<file path="src/rtl/cache_pkg.sv">
// Shared types and default geometry for the direct-mapped write-back cache.
package cache_pkg;

    localparam int LINE_ADDR_LEN_DEF = 3;
    localparam int SET_ADDR_LEN_DEF  = 2;
    localparam int TAG_ADDR_LEN_DEF  = 6;
    localparam int DATA_W            = 32;

    typedef enum logic [1:0] {
        IDLE       = 2'd0,
        SWAP_OUT   = 2'd1,
        SWAP_IN    = 2'd2,
        SWAP_IN_OK = 2'd3
    } cache_state_e;

    typedef logic [DATA_W-1:0] line_word_t;

endpackage

</file>
<file path="src/rtl/dm_cache.sv">
// Direct-mapped, write-back, write-allocate cache with zero-latency hits and
// a line-at-a-time swap engine towards a registered-read word memory.
module dm_cache
    import cache_pkg::*;
#(
    parameter int LINE_ADDR_LEN = LINE_ADDR_LEN_DEF,
    parameter int SET_ADDR_LEN  = SET_ADDR_LEN_DEF,
    parameter int TAG_ADDR_LEN  = TAG_ADDR_LEN_DEF
) (
    input  logic                                              clk,
    input  logic                                              rst,
    input  logic                                              rd_req,
    input  logic                                              wr_req,
    input  logic [LINE_ADDR_LEN+SET_ADDR_LEN+TAG_ADDR_LEN-1:0] addr,
    input  logic [DATA_W-1:0]                                 wr_data,
    output logic [DATA_W-1:0]                                 rd_data,
    output logic                                              miss,
    output logic [LINE_ADDR_LEN+SET_ADDR_LEN+TAG_ADDR_LEN-1:0] mem_addr,
    output logic                                              mem_wr_req,
    output logic [DATA_W-1:0]                                 mem_wr_data,
    input  logic [DATA_W-1:0]                                 mem_rd_data
);

    localparam int LINE_SIZE = 1 << LINE_ADDR_LEN;
    localparam int SET_SIZE  = 1 << SET_ADDR_LEN;
    localparam int CNT_W     = LINE_ADDR_LEN + 1;

    logic [TAG_ADDR_LEN-1:0]  req_tag;
    logic [SET_ADDR_LEN-1:0]  req_set;
    logic [LINE_ADDR_LEN-1:0] req_off;

    line_word_t              data_arr [SET_SIZE][LINE_SIZE];
    logic [TAG_ADDR_LEN-1:0] tag_arr  [SET_SIZE];
    logic [SET_SIZE-1:0]     valid;
    logic [SET_SIZE-1:0]     dirty;

    cache_state_e             state;
    cache_state_e             state_nxt;
    logic [CNT_W-1:0]         cnt;
    logic [CNT_W-1:0]         cnt_nxt;
    logic [SET_ADDR_LEN-1:0]  lat_set;
    logic [TAG_ADDR_LEN-1:0]  lat_tag;
    logic [LINE_ADDR_LEN-1:0] word_idx;
    logic [LINE_ADDR_LEN-1:0] cap_idx;
    logic                     hit;
    logic                     last_out;
    logic                     last_in;

    assign {req_tag, req_set, req_off} = addr;

    assign hit  = (state == IDLE) && valid[req_set] && (tag_arr[req_set] == req_tag);
    assign miss = (rd_req | wr_req) & ~hit;

    assign rd_data = data_arr[req_set][req_off];

    // SWAP_IN runs one beat longer than the line: beat n stores the word addressed in beat n-1
    assign word_idx = cnt[LINE_ADDR_LEN-1:0];
    assign cap_idx  = LINE_ADDR_LEN'(cnt - CNT_W'(1));
    assign last_out = (cnt == CNT_W'(LINE_SIZE - 1));
    assign last_in  = (cnt == CNT_W'(LINE_SIZE));

    always_comb begin
        state_nxt   = state;
        mem_wr_req  = 1'b0;
        mem_addr    = addr;
        mem_wr_data = data_arr[lat_set][word_idx];
        case (state)
            IDLE: begin
                if (miss) begin
                    state_nxt = (valid[req_set] && dirty[req_set]) ? SWAP_OUT : SWAP_IN;
                end
            end
            SWAP_OUT: begin
                mem_wr_req = 1'b1;
                mem_addr   = {tag_arr[lat_set], lat_set, word_idx};
                if (last_out) begin
                    state_nxt = SWAP_IN;
                end
            end
            SWAP_IN: begin
                mem_addr = {lat_tag, lat_set, word_idx};
                if (last_in) begin
                    state_nxt = SWAP_IN_OK;
                end
            end
            SWAP_IN_OK: begin
                state_nxt = IDLE;
            end
            default: begin
                state_nxt = IDLE;
            end
        endcase
        cnt_nxt = ((state == IDLE) || (state_nxt != state)) ? '0 : cnt + CNT_W'(1);
    end

    always_ff @(posedge clk or posedge rst) begin
        if (rst) begin
            state <= IDLE;
            cnt   <= '0;
            valid <= '0;
            dirty <= '0;
        end else begin
            state <= state_nxt;
            cnt   <= cnt_nxt;
            if (hit && wr_req) begin
                dirty[req_set] <= 1'b1;
            end
            if (state == SWAP_IN_OK) begin
                valid[lat_set] <= 1'b1;
                dirty[lat_set] <= 1'b0;
            end
        end
    end

    // Storage arrays and the latched miss address carry no reset; valid bits guard them
    always_ff @(posedge clk) begin
        if (state == IDLE && miss) begin
            lat_tag <= req_tag;
            lat_set <= req_set;
        end
        if (hit && wr_req) begin
            data_arr[req_set][req_off] <= wr_data;
        end
        if (state == SWAP_IN && cnt != '0) begin
            data_arr[lat_set][cap_idx] <= mem_rd_data;
        end
        if (state == SWAP_IN_OK) begin
            tag_arr[lat_set] <= lat_tag;
        end
    end

endmodule

</file>
<file path="config.mk">
export PLATFORM = asap7
export DESIGN_NAME = dm_cache
export DESIGN_NICKNAME = d
export VERILOG_FILES = /design/src/rtl/cache_pkg.sv /design/src/rtl/dm_cache.sv
export SDC_FILE = /design/constraint.sdc
export NUM_CORES = 1
export LEC_CHECK = 0
export BUFFER_PORTS_ARGS = -buffer_cell BUFx2_ASAP7_75t_R
export CORE_MARGIN = 3
export CORE_UTILIZATION = 35
export CORNER = TC
export CTS_BUF_LIST = BUFx8_ASAP7_75t_R
export CTS_CLUSTER_SIZE = 12
export DETAILED_ROUTE_END_ITERATION = 12
export PLACE_DENSITY_LB_ADDON = 0.05
export SYNTH_ARGS = -nofsm -noshare
export SYNTH_HDL_FRONTEND = slang
export SYNTH_SLANG_ARGS = --single-unit
export TNS_END_PERCENT = 20
</file>
<file path="constraint.sdc">
# times in ps, capacitances in fF
create_clock -name clk -period 762 [get_ports clk]
set_input_delay 114.3 -clock clk [delete_from_list [all_inputs] [get_ports clk]]
set_output_delay 114.3 -clock clk [all_outputs]
set_load 1 [all_outputs]
</file>
<file path="asap7_excerpts/config.mk">
# Some lines of asap7/config.mk
# The design's config.mk overrides what is set with ?=.
export DONT_USE_CELLS          = *x1p*_ASAP7* *xp*_ASAP7*
export DONT_USE_CELLS          += SDF* ICG*
export MIN_ROUTING_LAYER       ?= M2
export MIN_CLK_ROUTING_LAYER   ?= M4
export MAX_ROUTING_LAYER       ?= M7
</file>
<file path="asap7_excerpts/tech.lef">
# Some lines of asap7/lef/asap7_tech_1x_201209.lef
LAYER M1
  TYPE ROUTING ;
  DIRECTION VERTICAL ;
  PITCH 0.036 ;
  WIDTH 0.018 ;
END M1
LAYER M2
  TYPE ROUTING ;
  DIRECTION HORIZONTAL ;
  WIDTH 0.018 ;
  PITCH 0.045 0.036 ;
END M2
LAYER M3
  TYPE ROUTING ;
  DIRECTION VERTICAL ;
  PITCH 0.036 ;
  WIDTH 0.018 ;
END M3
LAYER M4
  TYPE ROUTING ;
  DIRECTION HORIZONTAL ;
  PITCH 0.048 ;
  WIDTH 0.024 ;
END M4
LAYER M5
  TYPE ROUTING ;
  DIRECTION VERTICAL ;
  PITCH 0.048 ;
  WIDTH 0.024 ;
END M5
LAYER M6
  TYPE ROUTING ;
  DIRECTION HORIZONTAL ;
  PITCH 0.064 ;
  WIDTH 0.032 ;
END M6
LAYER M7
  TYPE ROUTING ;
  DIRECTION VERTICAL ;
  PITCH 0.064 ;
  WIDTH 0.032 ;
  TYPE ROUTING ;
  DIRECTION VERTICAL ;
END M7
# Some lines of asap7/lef/asap7sc7p5t_28_R_1x_220121a.lef
SITE asap7sc7p5t
  CLASS CORE ;
  SIZE 0.054 BY 0.270 ;
END asap7sc7p5t
</file>
<file path="asap7_excerpts/setRC.tcl">
# Some lines of asap7/setRC.tcl
# Resistance in kohm and capacitance in fF, per um of wire. Final timing uses extracted values instead.
set_layer_rc -layer M2 -resistance 4.62311E-02 -capacitance 1.84542E-01
set_layer_rc -layer M3 -resistance 3.63251E-02 -capacitance 1.53955E-01
set_layer_rc -layer M4 -resistance 2.03083E-02 -capacitance 1.89434E-01
set_layer_rc -layer M5 -resistance 1.93005E-02 -capacitance 1.71593E-01
set_layer_rc -layer M6 -resistance 1.18619E-02 -capacitance 1.76146E-01
set_layer_rc -layer M7 -resistance 1.25311E-02 -capacitance 1.47030E-01
set_wire_rc -signal -resistance 3.23151E-02 -capacitance 1.73323E-01
set_wire_rc -clock -resistance 5.13971E-02 -capacitance 1.44549E-01
</file>
<file path="asap7_excerpts/cells.lib">
/* Excerpt of the cell library that the flow read, with its values unchanged. It holds, for a
   selection of cell families, the type with the most total area after synthesis (run 1). It also
   covers part of the worst setup path after synthesis (run 1). Some of that path's arcs have their
   delay table, in full. Where several tables fit an arc's edges, the slowest sets its delay; tables
   that set no delay on this path are left out. The other tables are samples, cut to their first
   index points. All files have the units and conditions of the first. Everything else is left out.
   */
/* asap7/lib/NLDM/asap7sc7p5t_AO_RVT_TT_nldm_211120.lib.gz */
library (asap7sc7p5t_AO_RVT_TT_nldm_211120) {
  delay_model : table_lookup;
  capacitive_load_unit (1,ff);
  leakage_power_unit : "1pW";
  time_unit : "1ps";
  voltage_unit : "1V";
  nom_temperature : 25;
  nom_voltage : 0.7;
  operating_conditions (PVT_0P7V_25C) {
    process : 1;
    temperature : 25;
    voltage : 0.7;
  }
  cell (AOI211x1_ASAP7_75t_R) {
    area : 0.17496;
    leakage_power () {
      value : 89.8689;
    }
    pin (Y) {
      direction : output;
      function : "(!A1 * !B * !C) + (!A2 * !B * !C)";
      max_capacitance : 46.08;
    }
    pin (A1) {
      direction : input;
      capacitance : 0.821352;
    }
    pin (A2) {
      direction : input;
      capacitance : 0.905058;
    }
    pin (B) {
      direction : input;
      capacitance : 0.880672;
    }
    pin (C) {
      direction : input;
      capacitance : 0.96419;
    }
  }
}
/* asap7/lib/NLDM/asap7sc7p5t_INVBUF_RVT_TT_nldm_220122.lib.gz */
library (asap7sc7p5t_INVBUF_RVT_TT_nldm_211120) {
  lu_table_template (delay_template_7x7_x1) {
    variable_1 : input_net_transition;
    variable_2 : total_output_net_capacitance;
  }
  cell (BUFx2_ASAP7_75t_R) {
    area : 0.0729;
    leakage_power () {
      value : 136.426;
    }
    pin (Y) {
      direction : output;
      function : "A";
      max_capacitance : 92.16;
    }
    pin (A) {
      direction : input;
      capacitance : 0.534279;
    }
  }
  cell (BUFx3_ASAP7_75t_R) {
    area : 0.08748;
    pin (Y) {
      direction : output;
      function : "A";
      max_capacitance : 92.16;
      timing () {
        related_pin : "A";
        timing_sense : positive_unate;
        timing_type : combinational;
        cell_fall (delay_template_7x7_x1) {
          index_1 ("5, 10, 20, 40, 80, 160, 320");
          index_2 ("1.44, 2.88, 5.76, 11.52, 23.04, 46.08, 92.16");
          values ( \
            "16.6395, 18.8667, 22.6254, 29.2754, 41.9648, 67.0208, 116.975", \
            "18.3329, 20.5664, 24.3236, 30.9962, 43.6936, 68.7655, 118.733", \
            "22.0225, 24.2364, 27.9728, 34.4761, 47.1618, 72.2073, 122.171", \
            "28.2286, 30.5576, 34.4179, 41.1153, 53.6814, 78.6843, 128.637", \
            "36.802, 39.3076, 43.3931, 50.3196, 63.009, 88.0221, 137.98", \
            "48.5232, 51.374, 55.7983, 62.9923, 75.8811, 100.929, 150.946", \
            "64.3952, 67.6884, 72.6856, 80.5673, 93.6845, 118.575, 168.232" \
          );
        }
      }
    }
    pin (A) {
      direction : input;
      capacitance : 0.62959;
    }
  }
}
/* asap7/lib/NLDM/asap7sc7p5t_OA_RVT_TT_nldm_211120.lib.gz */
library (asap7sc7p5t_OA_RVT_TT_nldm_211120) {
  lu_table_template (delay_template_7x7_x1) {
    variable_1 : input_net_transition;
    variable_2 : total_output_net_capacitance;
  }
  cell (OA211x2_ASAP7_75t_R) {
    area : 0.11664;
    leakage_power () {
      value : 158.446;
    }
    pin (Y) {
      direction : output;
      function : "(A1 * B * C) + (A2 * B * C)";
      max_capacitance : 92.16;
      timing () {
        related_pin : "C";
        timing_sense : positive_unate;
        timing_type : combinational;
        when : "(A1 * A2 * B)";
        cell_fall (delay_template_7x7_x1) {
          index_1 ("5, 10, 20, 40, 80, 160, 320");
          index_2 ("1.44, 2.88, 5.76, 11.52, 23.04, 46.08, 92.16");
          values ( \
            "37.0058, 41.0607, 47.5157, 58.1901, 77.7215, 115.512, 190.652", \
            "38.6479, 42.7264, 49.1665, 59.8445, 79.4002, 117.215, 192.336", \
            "42.104, 46.1781, 52.5883, 63.3702, 82.926, 120.724, 195.861", \
            "49.774, 53.8421, 60.2916, 71.0875, 90.6308, 128.458, 203.58", \
            "64.0913, 68.2256, 74.6866, 85.4773, 104.973, 142.811, 217.838", \
            "86.499, 91.0953, 98.195, 109.334, 129.061, 166.855, 241.953", \
            "118.42, 123.889, 131.769, 143.737, 163.894, 201.632, 276.585" \
          );
        }
      }
    }
    pin (A1) {
      direction : input;
      capacitance : 0.488092;
    }
    pin (A2) {
      direction : input;
      capacitance : 0.516908;
    }
    pin (B) {
      direction : input;
      capacitance : 0.393812;
    }
    pin (C) {
      direction : input;
      capacitance : 0.404454;
    }
  }
}
/* asap7/lib/NLDM/asap7sc7p5t_SEQ_RVT_TT_nldm_220123.lib */
library (asap7sc7p5t_SEQ_RVT_TT_nldm_220123) {
  power_lut_template (passive_power_template_7x1) {
    variable_1 : input_transition_time;
  }
  cell (DFFHQNx1_ASAP7_75t_R) {
    area : 0.2916;
    leakage_power () {
      value : 229.737;
    }
    pin (QN) {
      direction : output;
      function : "IQN";
      max_capacitance : 46.08;
    }
    pin (CLK) {
      direction : input;
      capacitance : 0.474736;
      internal_power () {
        when : "(!D * !QN)";
        fall_power (passive_power_template_7x1) {
          index_1 ("5, 10, 20");
          values ( \
            "0.573837, 0.570405, 0.564506" \
          );
        }
      }
    }
    pin (D) {
      direction : input;
      capacitance : 0.558822;
    }
    ff (IQN,IQNN) {
      clocked_on : "CLK";
      next_state : "!D";
    }
  }
}
/* asap7/lib/NLDM/asap7sc7p5t_SIMPLE_RVT_TT_nldm_211120.lib.gz */
library (asap7sc7p5t_SIMPLE_RVT_TT_nldm_211120) {
  cell (NAND2x1_ASAP7_75t_R) {
    area : 0.08748;
    leakage_power () {
      value : 91.2355;
    }
    pin (Y) {
      direction : output;
      function : "(!A) + (!B)";
      max_capacitance : 46.08;
    }
    pin (A) {
      direction : input;
      capacitance : 0.990183;
    }
    pin (B) {
      direction : input;
      capacitance : 0.990331;
    }
  }
}
</file>
Word level (Yosys, flattened, before mapping)
Memory sizes are Yosys's and may differ from the RTL's. A register that Yosys moved wholly into a read port is not among the register bits.
Index checks and enable logic that the tools add are counted.
{ "totals": {"out_inout_bits": 77, "n_memories": 2, "input_bits": 79, "word_cells": 89, "ramBits": 1048, "regBits": 22} }
{ "classes": {"n_addsub": 2, "eq_ne": 7, "order_cmp": 9, "reduce_logical": 14, "bitwise_logic": 10, "n_mux": 39} }
{ "mem_list": {"columns": ["memory", "words", "width", "rd", "rd_ports_with_merged_regs", "write_ports", "line_no", "source"], "rows": [
  ["data_arr", 4, 256, 2, 1, 1, "dm_cache.sv:32", "line_word_t data_arr [SET_SIZE][LINE_SIZE];"],
  ["tag_arr", 4, 6, 2, 1, 1, "dm_cache.sv:33", "logic [TAG_ADDR_LEN-1:0] tag_arr [SET_SIZE];"]
]} }
{ "op_table": {"columns": ["operator", "count"], "rows": [
  ["256-bit two-way mux", 4],
  ["256-bit OR reduction", 1],
  ["32-bit binary-select mux with 3-bit select", 2],
  ["32-bit demux with 3-bit select", 2],
  ["32-bit two-way mux", 6],
  ["11-bit one-hot mux with 2 select lines", 1],
  ["2-bit two-way mux", 7],
  ["4-bit >= comparator (second input constant)", 3],
  ["4-bit two-way mux", 3],
  ["3-bit NOT with 4-bit output", 3],
  ["1-bit logical AND", 10],
  ["1-bit two-way mux", 9],
  ["4-bit by 1-bit < comparator with 1-bit output (second input constant)", 2],
  ["4-bit bitwise OR", 2],
  ["2-bit one-hot mux with 4 select lines", 1],
  ["6-bit == test", 1],
  ["2-bit by 3-bit < comparator with 1-bit output (second input constant)", 2],
  ["4-bit by 1-bit adder with 4-bit output (second input constant)", 1],
  ["4-bit bitwise AND", 1],
  ["1-bit binary-select mux with 2-bit select", 2],
  ["1-bit demux with 2-bit select", 2],
  ["2-bit == test (second input constant)", 2],
  ["4-bit by 3-bit == test with 1-bit output (second input constant)", 1],
  ["4-bit == test (second input constant)", 1],
  ["other kinds (11)", 12]
]} }

Longest topological paths before layout
Gate-level depths: netlist (run 1).
{ "logic_depth": {"ltp_word": 11, "depth_mapped": 11, "mapped_depth_nobuf": 7} }

Worst setup path before layout (run 1)
Ideal clock, no wire load.
{ "synth_timing": {"kind": "in2out", "startpoint": "input port addr[3]", "endpoint": "output port rd_data[20]", "path_slack_ps": 255.3, "path_stages": 9, "arrival_ps": 392.4, "required_ps": 647.7, "n_path_buf": 5, "path_cell_list": "BUFx3 > BUFx3 > BUFx2 > BUFx2 > BUFx2 > OA211x2 > OA21x2 > OR4x1 > OR4x1"} }
{ "synth_via": {"elab_chain_cells": 4} }
{ "synth_lines": {"columns": ["item", "line_no", "source"], "rows": [
  ["start: declaration", "dm_cache.sv:14", "input logic [LINE_ADDR_LEN+SET_ADDR_LEN+TAG_ADDR_LEN-1:0] addr,"],
  ["memory read 4 x 256 bit", null, null],
  ["32-bit binary-select mux with 3-bit select", "dm_cache.sv:54", "assign rd_data = data_arr[req_set][req_off];"],
  ["32-bit two-way mux (implied by the code) (2 in series)", "dm_cache.sv:54", null],
  ["end: declaration", "dm_cache.sv:16", "output logic [DATA_W-1:0] rd_data,"]
]} }
No other way between the ends. The select of a mux whose other input is x is not followed.

Cells and area after synthesis (run 1), for the excerpt's cell types
{ "synth_cell_usage": {"columns": ["lib_cell", "count", "total_area_um2"], "rows": [
  ["DFFHQNx1", 1058, 308.513],
  ["OA211x2", 1445, 168.545],
  ["NAND2x1", 1758, 153.790],
  ["BUFx2", 1149, 83.762],
  ["AOI211x1", 374, 65.435],
  ["BUFx3", 53, 4.636],
  ["types not in the excerpt (45)", 4756, 490.311],
  ["all cells", 10593, 1274.992]
]} }

Slew, load and delay along the worst setup path after synthesis (run 1)
Ideal clock, no wire load.
{ "synth_path_start": {"kind": "in2out", "port_arrival_ps": 114.3} }
{ "synth_arcs": {"columns": ["lib_cell", "arc", "edge_in_out", "input_transition_ps", "output_load_fF", "cell_delay_ps"], "rows": [
  ["BUFx3", "A to Y", "fall to fall", 0.0, 5.66, 20.8],
  ["BUFx3", "A to Y", "fall to fall", 17.3, 7.61, 29.1],
  ["BUFx2", "A to Y", "fall to fall", 21.6, 5.60, 32.3],
  ["BUFx2", "A to Y", "fall to fall", 23.3, 5.34, 32.4],
  ["BUFx2", "A to Y", "fall to fall", 22.5, 4.10, 29.8],
  ["OA211x2", "C to Y", "fall to fall", 18.5, 0.58, 39.2],
  ["OA21x2", "A2 to Y", "fall to fall", 12.7, 0.55, 23.8],
  ["OR4x1", "C to Y", "fall to fall", 8.4, 0.59, 36.0],
  ["OR4x1", "A to Y", "fall to fall", 13.1, 1.00, 34.9]
]} }
{ "synth_capture": {"arrival_ps": 392.4, "required_ps": 647.7, "path_slack_ps": 255.3} }

==> results.toml, run 1 <==
[pwr]
powerDensity_nw_per_um2 = 8170
power.total_mw = 10.7
peakVddDrop_uv = 2700
leakage_nw = 1210

[critical_path]
r2r_slack_ps = 143
worstPathArrival_ps = 620
crit_required_ps = 648
worstPathCellList = "BUFx3 > BUFx6f > OA211x2 > OR3x1 > AO32x1 > OR3x1 > OA21x2 > BUFx2"
timing.rr.end = "data_arr[0][218]$_DFFE_PP_"
crit_top_cell = "OR3x1"
r2r_start = "cnt[1]$_DFF_PP0_"
reg2regPathDepth = 9
critPathKind = "reg -> out"
critical_path.startpoint_type = "register"
cpMaxStageDelayCell = "OA211x2"
crit_end = "mem_wr_data[0]"
slowest_delay_ps = 108
critPathMaxFanout = 78
end_kind = "primary output"

[run_status]
outcome = "finished, final reports clean"

[cells_and_area]
n_antenna_cell = 0
nFillCells = 17341
nets = 10229
finalNonFillerCells = 10922
final_design_area_no_fill_um2 = 1300
drive_gt1_frac = 0.395
syn2layout_area_growth_pct = 2.29

[logic_synthesis]
netlist_instances = 10593
async_reset_ff_frac = 0.0131
syn-cell-area_um2 = 1270
ys.flop_type = "DFFHQNx1"
avgSynthCellArea_um2 = 0.120
ys_seq_area_frac = 0.246
ys_ff_latch = 1072
yosys_warnings = 1
synth_cell_types = 51

[sta]
setup_viol = 0
rsz0062_at_grt = "no"
finClkSkew_ps = 8.45
hold_viol_final = 0
fmax_mhz = 1360
slew_viol_final = 0
layout_min_cycle_time_ps = 735
fin_ws_ps = 27.4
tightest_slew_ps = 316
finalCritPeriodShare = 0.964
slew_headroom = 0.0116

[global_routing]
grt_max_degree = 117
grt_pass1_wl_um = 71300
grt.total_usage = 0.139
grt_pass1_vias = 91256
gr-total-overflow = 0

[routing]
routedWlPerCell_um = 4.95
routed_wl_um = 54100
vias = 111225
drtIter0Drc = 2675
drc_errors = 0
first_pass_iters = 8
viasPerCell = 10.2
ant_nets = 0

[cts]
clk_path_buf_depth = 4
cts_root_buf = "BUFx8"
cts_tree = "built"
cts.clk_slew.worst_paths_ps = 16
h-tree-depth = 4
cts_inserted_buffers = 160
clk_latency_ps = 131
cts.sinks = 1072

[placed_design]
dp_hpwl_um = 34500
gp_congestion = 0.605
place_area_um2 = 1260
portBuffers = 155
dp.cells = 10646
post-place-ws_ps = 111

[floorplanning]
dieWidth_um = 66.4
rows = 222
io_pins = 156
dieArea_um2 = 4400
start_util = 0.353
core_area_um2 = 3620
die_h_um = 66.4

[job]
drv_cap = 0

[min_path]
hold_class = "in -> reg"
-- worst min path at each step --
stage                       startpoint              endpoint  slack (ps)  cells after the start
floorplan           dirty[3]$_DFF_PP0_    dirty[3]$_DFF_PP0_          55                      1
finish                        addr[10]  lat_tag[5]$_DFFE_PP_          26                      3
global placement    dirty[0]$_DFF_PP0_    dirty[0]$_DFF_PP0_          58                      1
detailed placement  dirty[3]$_DFF_PP0_    dirty[3]$_DFF_PP0_          58                      1
CTS                           addr[10]  lat_tag[5]$_DFFE_PP_           2                      3
global route                  addr[10]  lat_tag[5]$_DFFE_PP_           8                      3
-- final cells by class --
type	instances	area, µm²	area share
multi-input combinational	7494	830	0.636
sequential	1072	314	0.241
timing repair buffer	649	67.2	0.0515
clock buffer	209	36.6	0.0280
inverter	759	33.9	0.0260
tap	668	19.5	0.0149
clock inverter	57	2.83	0.00217
tie	14	0.612	0.000470
-- layout by cell type (no fill, tap or decap), types with 4 or more instances in the layout --
cell         synthesis  layout
NAND2x1           1758    1758
OA211x2           1445    1445
DFFHQNx1          1058    1056
INVx1              748     780
AO21x1             638     638
AND2x2             465     465
OA21x2             393     393
AND4x1             379     379
AOI211x1           374     374
OA31x2             373     373
NOR2x1             331     331
BUFx3               53     311
OR2x2              300     300
OR3x1              256     256
AO221x1            236     236
BUFx8                0     210
OR4x1              185     185
BUFx6f              42     156
BUFx2             1149     154
AND3x1             117     117
AO31x2             108     108
OA22x2              33      33
AO32x1              28      28
BUFx10               0      25
INVx2                9      22
DFFASRHQNx1         14      14
TIEHIx1              1      14
AOI21x1             12      12
AND3x2              10      10
AO211x2              9       9
OAI21x1              8       8
OR5x1                6       6
INVx4                0       5
INVx3                2       5
AND5x1               4       4
NOR2x2               4       4
-- metal layers --
layer  wire [µm]  up-vias  global-route usage
M7             2        -                   0
M6            41        2            0.000929
M5          1520       10              0.0245
M4          6180      845              0.0485
M3         25800     8599               0.283
M2         20500    64724               0.314
M1             -    37045                   -
-- worst max-delay path, delay by kind of cell (launching register included) --
family | cells | cell delay (ps)
AND/OR/NAND/NOR | 2 | 61
flip-flops | 1 | 71
buffers and inverters | 3 | 102
AO/OA/AOI/OAI | 3 | 160
-- power by group --
part	internal (mW)	switching, mW	leakage [nW]
Clock	0.938	0.727	51.9
Sequential	2.46	0.416	236
Combinational	2.60	3.52	920
-- timing repair --
action | 4_1_cts | 5_1_grt
endpoints found under the hold margin | 14 | 0
endpoints found under the setup margin | 7 | 10
setup buffers | 4 | 4
resized for setup | 2 | 2
hold buffers | 1 | 0
-- cells by family after synthesis --
kind of cell / Yosys count / share of synthesized area
compound gates: 3665 / 0.380
xor+xnor: 5 / 0.000652
flops: 1072 / 0.246
buf+inv: 2026 / 0.103
simple gates: 3824 / 0.270
other cells: 1 / 0.0000343
-- registers in the layout (all words and copies together), names as in the netlist, named ones only --
name,count
data_arr,1024
valid,4
tag_arr,24
state,2
lat_tag,6
cnt,4
lat_set,2
dirty,4
-- through the flow --
stage	util	TNS (ps)	hold WS [ps]
floorplan	-	0	55.5
global placement	0.349	0	57.6
detailed placement	0.349	0	57.5
CTS	0.360	-7.67	1.81
global route	0.361	0	8.39
finish	0.361	0	25.8
-- Yosys cell counts, types with 53 or more instances --
cell type / instances / area share
OA211x2: 1445 / 0.13
OR3x1: 256 / 0.018
OA31x2: 373 / 0.064
OR4x1: 185 / 0.015
OR2x2: 300 / 0.021
AO221x1: 236 / 0.027
BUFx2: 1149 / 0.066
DFFHQNx1: 1058 / 0.24
OA21x2: 393 / 0.031
INVx1: 748 / 0.026
NAND2x1: 1758 / 0.12
AND4x1: 379 / 0.030
AOI211x1: 374 / 0.051
BUFx3: 53 / 0.0036
AND3x1: 117 / 0.0080
AO31x2: 108 / 0.020
AO21x1: 638 / 0.044
AND2x2: 465 / 0.032
NOR2x1: 331 / 0.023
Note: power is estimated with default switching activity, not from simulation.
==> inputs of run 2 (changes only) <==
--- a/config.mk
+++ b/config.mk
@@ -6,6 +6,8 @@
 export NUM_CORES = 1
 export LEC_CHECK = 0
 export BUFFER_PORTS_ARGS = -buffer_cell BUFx2_ASAP7_75t_R
+export CELL_PAD_IN_SITES_DETAIL_PLACEMENT = 1
+export CELL_PAD_IN_SITES_GLOBAL_PLACEMENT = 1
 export CORE_MARGIN = 3
 export CORE_UTILIZATION = 35
 export CORNER = TC
==> run 2 against run 1 <==
Maximum frequency is 0.80% lower. Global-route usage up 0.50 points. Flip-flop and latch count did not move. Hold slack worse by 1.4 ps. Combinational power about the same. Critical endpoint unchanged.
==> results.toml, run 2 (synthesized netlist as in run 1, its figures left out) <==
[run_status]
outcome = "finished, final reports clean"

[cells_and_area]
multiInputGateArea_um2 = 830
largest-register = "data_arr"
largest_reg_flops = 1024
n_antenna_cell = 0
nFillCells = 20923
seq_area_um2 = 314
nets = 10258
drive_gt1_frac = 0.396
top_regs = "data_arr: 1024 flops, tag_arr: 24 flops, lat_tag: 6 flops"
layout_common_cells = "1758 x NAND2x1, 1445 x OA211x2, 1056 x DFFHQNx1, 801 x INVx1, 638 x AO21x1"
syn2layout_area_growth_pct = 2.66
layout_commonest_cell = "NAND2x1"

[sta]
fin_hold_ws_ps = 24.4
layout_min_cycle_time_ps = 741
hold_viol_final = 0
setup_viol = 0
slew_viol_final = 0
slew_headroom = 0.0983
fmax_mhz = 1350
rsz0062_at_grt = "no"
tns_ps = 0
finalCritPeriodShare = 0.972
tightest_slew_ps = 289
finClkSkew_ps = 9.52

[global_routing]
grt.total_usage = 0.144
grt_max_degree = 110
gr-total-overflow = 0
grt_pass1_vias = 94788
grt_pass1_wl_um = 73900

[cts]
h-tree-depth = 4
cts_tree = "built"
clk_path_buf_depth = 4
cts.clk_slew.worst_paths_ps = 16
clk_latency_ps = 134
cts_inserted_buffers = 164
cts_root_buf = "BUFx8"
cts.sinks = 1072

[min_path]
hold_class = "in -> reg"
whs_path_depth = 3
min_from = "addr[5]"
whs_endpoint = "lat_tag[0]$_DFFE_PP_"

[routing]
routed_wl_um = 55900
drtIter0Drc = 2885
vias = 111693
routedWlPerCell_um = 5.09
first_pass_iters = 6
viasPerCell = 10.2
drc_errors = 0
ant_nets = 0

[critical_path]
timing.rr.end = "data_arr[2][190]$_DFFE_PP_"
reg2regPathDepth = 7
crit_required_ps = 648
worstPathArrival_ps = 626
r2r_start = "cnt[1]$_DFF_PP0_"
critical_path.startpoint_type = "register"
r2r_slack_ps = 100
critPathMaxFanout = 66
end_kind = "primary output"
critPathKind = "reg -> out"

[floorplanning]
core_area_um2 = 3620
dieWidth_um = 66.4
die_h_um = 66.4
dieArea_um2 = 4400
start_util = 0.353
rows = 222
io_pins = 156

[placed_design]
dp_hpwl_um = 35900
portBuffers = 155
gp_congestion = 0.609

[pwr]
leakage_nw = 1220
power.total_mw = 10.7
powerDensity_nw_per_um2 = 8190
peakVddDrop_uv = 3300

[job]
drv_cap = 0
==> run 2: changes by cell type in the layout (fill, tap and decap cells not counted), moves of 2 or more <==
cell and change:
BUFx24 +2, BUFx8 +4, BUFx10 -2, BUFx3 +14
INVx1 +21, BUFx6f +10, BUFx2 +2
==> run 2: metal layers <==
| metal | global-route usage | wire, µm | vias up |
|---|---|---|---|
| M4 | 0.0461 | 5920 | 752 |
| M1 | - | - | 37126 |
| M5 | 0.0231 | 1350 | 6 |
| M6 | 0 | 5 | 0 |
| M7 | 0 | 0 | - |
| M2 | 0.328 | 21600 | 66234 |
| M3 | 0.297 | 27000 | 7575 |
==> run 2: how the worst max path moves through the flow <==
stage / start / to / slack, ps / depth (start not counted)
6_report: register / mem_wr_data[0] / 21 / 7
3_3_place_gp: addr[4] / data_arr[2][213]$_DFFE_PP_ / 96 / 10
2_1_floorplan: addr[3] / rd_data[20] / 255 / 9
3_5_place_dp: addr[4] / rd_data[14] / 84 / 9
4_1_cts: register / mem_wr_data[17] / 7 / 9
5_1_grt: register / mem_wr_data[17] / 3 / 9
==> run 2: critical path, cell delays in order, from the launching register on <==
cell      delay, ps
DFFHQNx3        120
BUFx6f           59
OA211x2          72
AO21x1           29
AO32x1           35
AO21x1           29
OA21x2           28
BUFx2            26
==> run 2: power breakdown <==
part,leakage (nW),switching [mW],internal (mW)
Sequential,236,0.428,2.46
Clock,53.4,0.747,0.960
Combinational,926,3.55,2.57
Total,1220,4.73,5.99
==> run 2: per-stage QoR <==
step	utilization	instances	instance area, µm²	setup slack, ps
floorplan	-	10606	1280	255
global placement	0.350	10672	1270	95.8
detailed placement	0.350	10672	1270	83.9
CTS	0.362	10970	1310	7.00
global route	0.362	10972	1310	2.74
finish	0.362	10972	1310	21.5
==> run 2: layout make-up <==
type | count | share of cell area
multi-input cells | 7494 | 0.634
flip-flops and latches | 1072 | 0.240
repair buffers | 674 | 0.0536
clock buffers | 213 | 0.0285
inverters | 759 | 0.0259
well taps | 668 | 0.0149
clock inverters | 78 | 0.00286
tie cells | 14 | 0.000468
==> run 2: repair_timing <==
item                                   in CTS  in global routing
hold buffers                                3                  0
setup endpoints to repair                  22                  0
resized for setup                           1                  0
endpoints found under the hold margin      16                  0
setup buffers                               4                  0
==> inputs of run 3 (changes only) <==
--- a/config.mk
+++ b/config.mk
@@ -15,6 +15,7 @@
 export CTS_CLUSTER_SIZE = 12
 export DETAILED_ROUTE_END_ITERATION = 12
 export PLACE_DENSITY_LB_ADDON = 0.05
+export REMOVE_ABC_BUFFERS = 1
 export SYNTH_ARGS = -nofsm -noshare
 export SYNTH_HDL_FRONTEND = slang
 export SYNTH_SLANG_ARGS = --single-unit
==> run 3 against run 2 <==
The run now ends with slew limit unresolved. Sequential power barely moved. Die area did not move. Final cell count decreased by 1.0%. Register-to-register slack improved by 19 ps. Wire length shrank 3.5%. Via count fell by 0.78%. Largest power group unchanged.
==> results.toml, run 3 (synthesized netlist as in run 1, its figures left out) <==
[run_status]
outcome = "finished, violations left"
violations = "slew limit"

[cells_and_area]
largest-register = "data_arr"
n_antenna_cell = 0
top_regs = "data_arr: 1024 flops, tag_arr: 24 flops, lat_tag: 6 flops"
largest_reg_flops = 1024
syn2layout_area_growth_pct = 1.88
layout_commonest_cell = "NAND2x1"
final_design_area_no_fill_um2 = 1300
nets = 10157
drive_gt1_frac = 0.390
layout_common_cells = "1758 x NAND2x1, 1445 x OA211x2, 1056 x DFFHQNx1, 790 x INVx1, 638 x AO21x1"

[cts]
clk_latency_ps = 130
h-tree-depth = 4
cts_inserted_buffers = 161
cts.clk_slew.worst_paths_ps = 15
cts_root_buf = "BUFx8"
cts.sinks = 1072
cts_tree = "built"
clk_path_buf_depth = 4

[sta]
slew_viol_final = 93
fin_hold_ws_ps = 28.8
setup_viol = 0
fmax_mhz = 1330
tightest_slew_ps = 341
finalCritPeriodShare = 0.985
finClkSkew_ps = 9.83
hold_viol_final = 0
slew_headroom = -0.0647
layout_min_cycle_time_ps = 751
rsz0062_at_grt = "yes"
tns_ps = 0

[floorplanning]
die_h_um = 66.4
rows = 222
dieWidth_um = 66.4
core_area_um2 = 3620
start_util = 0.353
io_pins = 156
dieArea_um2 = 4400

[pwr]
powerDensity_nw_per_um2 = 8090
power.total_mw = 10.5
peakVddDrop_uv = 3080
leakage_nw = 1200

[global_routing]
grt_pass1_vias = 94207
grt_max_degree = 167
gr-total-overflow = 0
grt.total_usage = 0.139
grt_pass1_wl_um = 71800

[min_path]
min_from = "addr[10]"
whs_path_depth = 3
whs_endpoint = "lat_tag[5]$_DFFE_PP_"
hold_class = "in -> reg"

[routing]
vias = 110817
m2Wirelength_um = 21900
wl_m4_um = 4890
routedWlPerCell_um = 4.97
first_pass_iters = 6
drc_errors = 0
viasPerCell = 10.2
m3_length_um = 26000
routed_wl_um = 53900
top_layer_used = "M7"
ant_nets = 0
drtIter0Drc = 2986

[critical_path]
r2r_start = "cnt[0]$_DFF_PP0_"
crit_required_ps = 648
end_kind = "primary output"
reg2regPathDepth = 8
r2r_slack_ps = 119
critPathKind = "in -> out"
critPathMaxFanout = 70
worstPathArrival_ps = 637
timing.rr.end = "data_arr[2][8]$_DFFE_PP_"
critical_path.startpoint_type = "primary input"

[job]
drv_cap = 0

[placed_design]
dp_hpwl_um = 32800
place_area_um2 = 1260
portBuffers = 155
gp_congestion = 0.589
## run 3: metrics by stage
step / std cells / utilization / setup slack [ps]
floorplan: 9339 / - / -4245
CTS: 10843 / 0.358 / 3.37
detailed placement: 10567 / 0.347 / 40.7
global route: 10857 / 0.359 / -13.7
finish: 10857 / 0.359 / 11.1
global placement: 10566 / 0.347 / 35.4
## run 3: final cells by class
class                   count  area (µm²)
tie cells                  14       0.612
repair buffers            576        61.9
well taps                 668        19.5
inverters                 759        34.1
multi-input cells        7494         830
flip-flops and latches   1072         314
clock buffers             205        35.9
clock inverters            69        3.37
fillers                 20826        2320
## run 3: worst max path at each step
stage               cells after the start                    endpoint  slack, ps  startpoint
finish                                 10                 rd_data[22]         11     addr[4]
global route                           10                 rd_data[22]        -14     addr[4]
CTS                                     9              mem_wr_data[0]          3    register
detailed placement                     10                  rd_data[8]         41     addr[4]
global placement                       11  data_arr[2][130]$_DFFE_PP_         35     addr[4]
floorplan                               6             mem_wr_data[14]      -4245    register
## run 3: what timing repair did
action,CTS,global route
setup buffers,0,6
hold buffers,2,0
endpoints found under the hold margin,15,0
setup endpoints to repair,0,9
gates resized for setup,0,2
## run 3: worst max-delay path: stages
cell and delay [ps]:
BUFx8 30, CKINVDCx12 56, BUFx10 61, BUFx3 50, NAND2x1 10, OA211x2 36
OA21x2 25, OR4x1 37, OR4x1 42, BUFx2 23
## run 3: report_power, final
part / internal (mW) / switching [mW]
clock network: 0.923 / 0.731
registers: 2.46 / 0.434
logic: 2.54 / 3.43
## run 3: layer usage
metal | global-route usage | up-vias
M1 | - | 36909
M4 | 0.0338 | 685
M5 | 0.0194 | 12
M6 | 0.0000971 | 6
M7 | 0.00112 | -
M3 | 0.285 | 7121
M2 | 0.329 | 66084
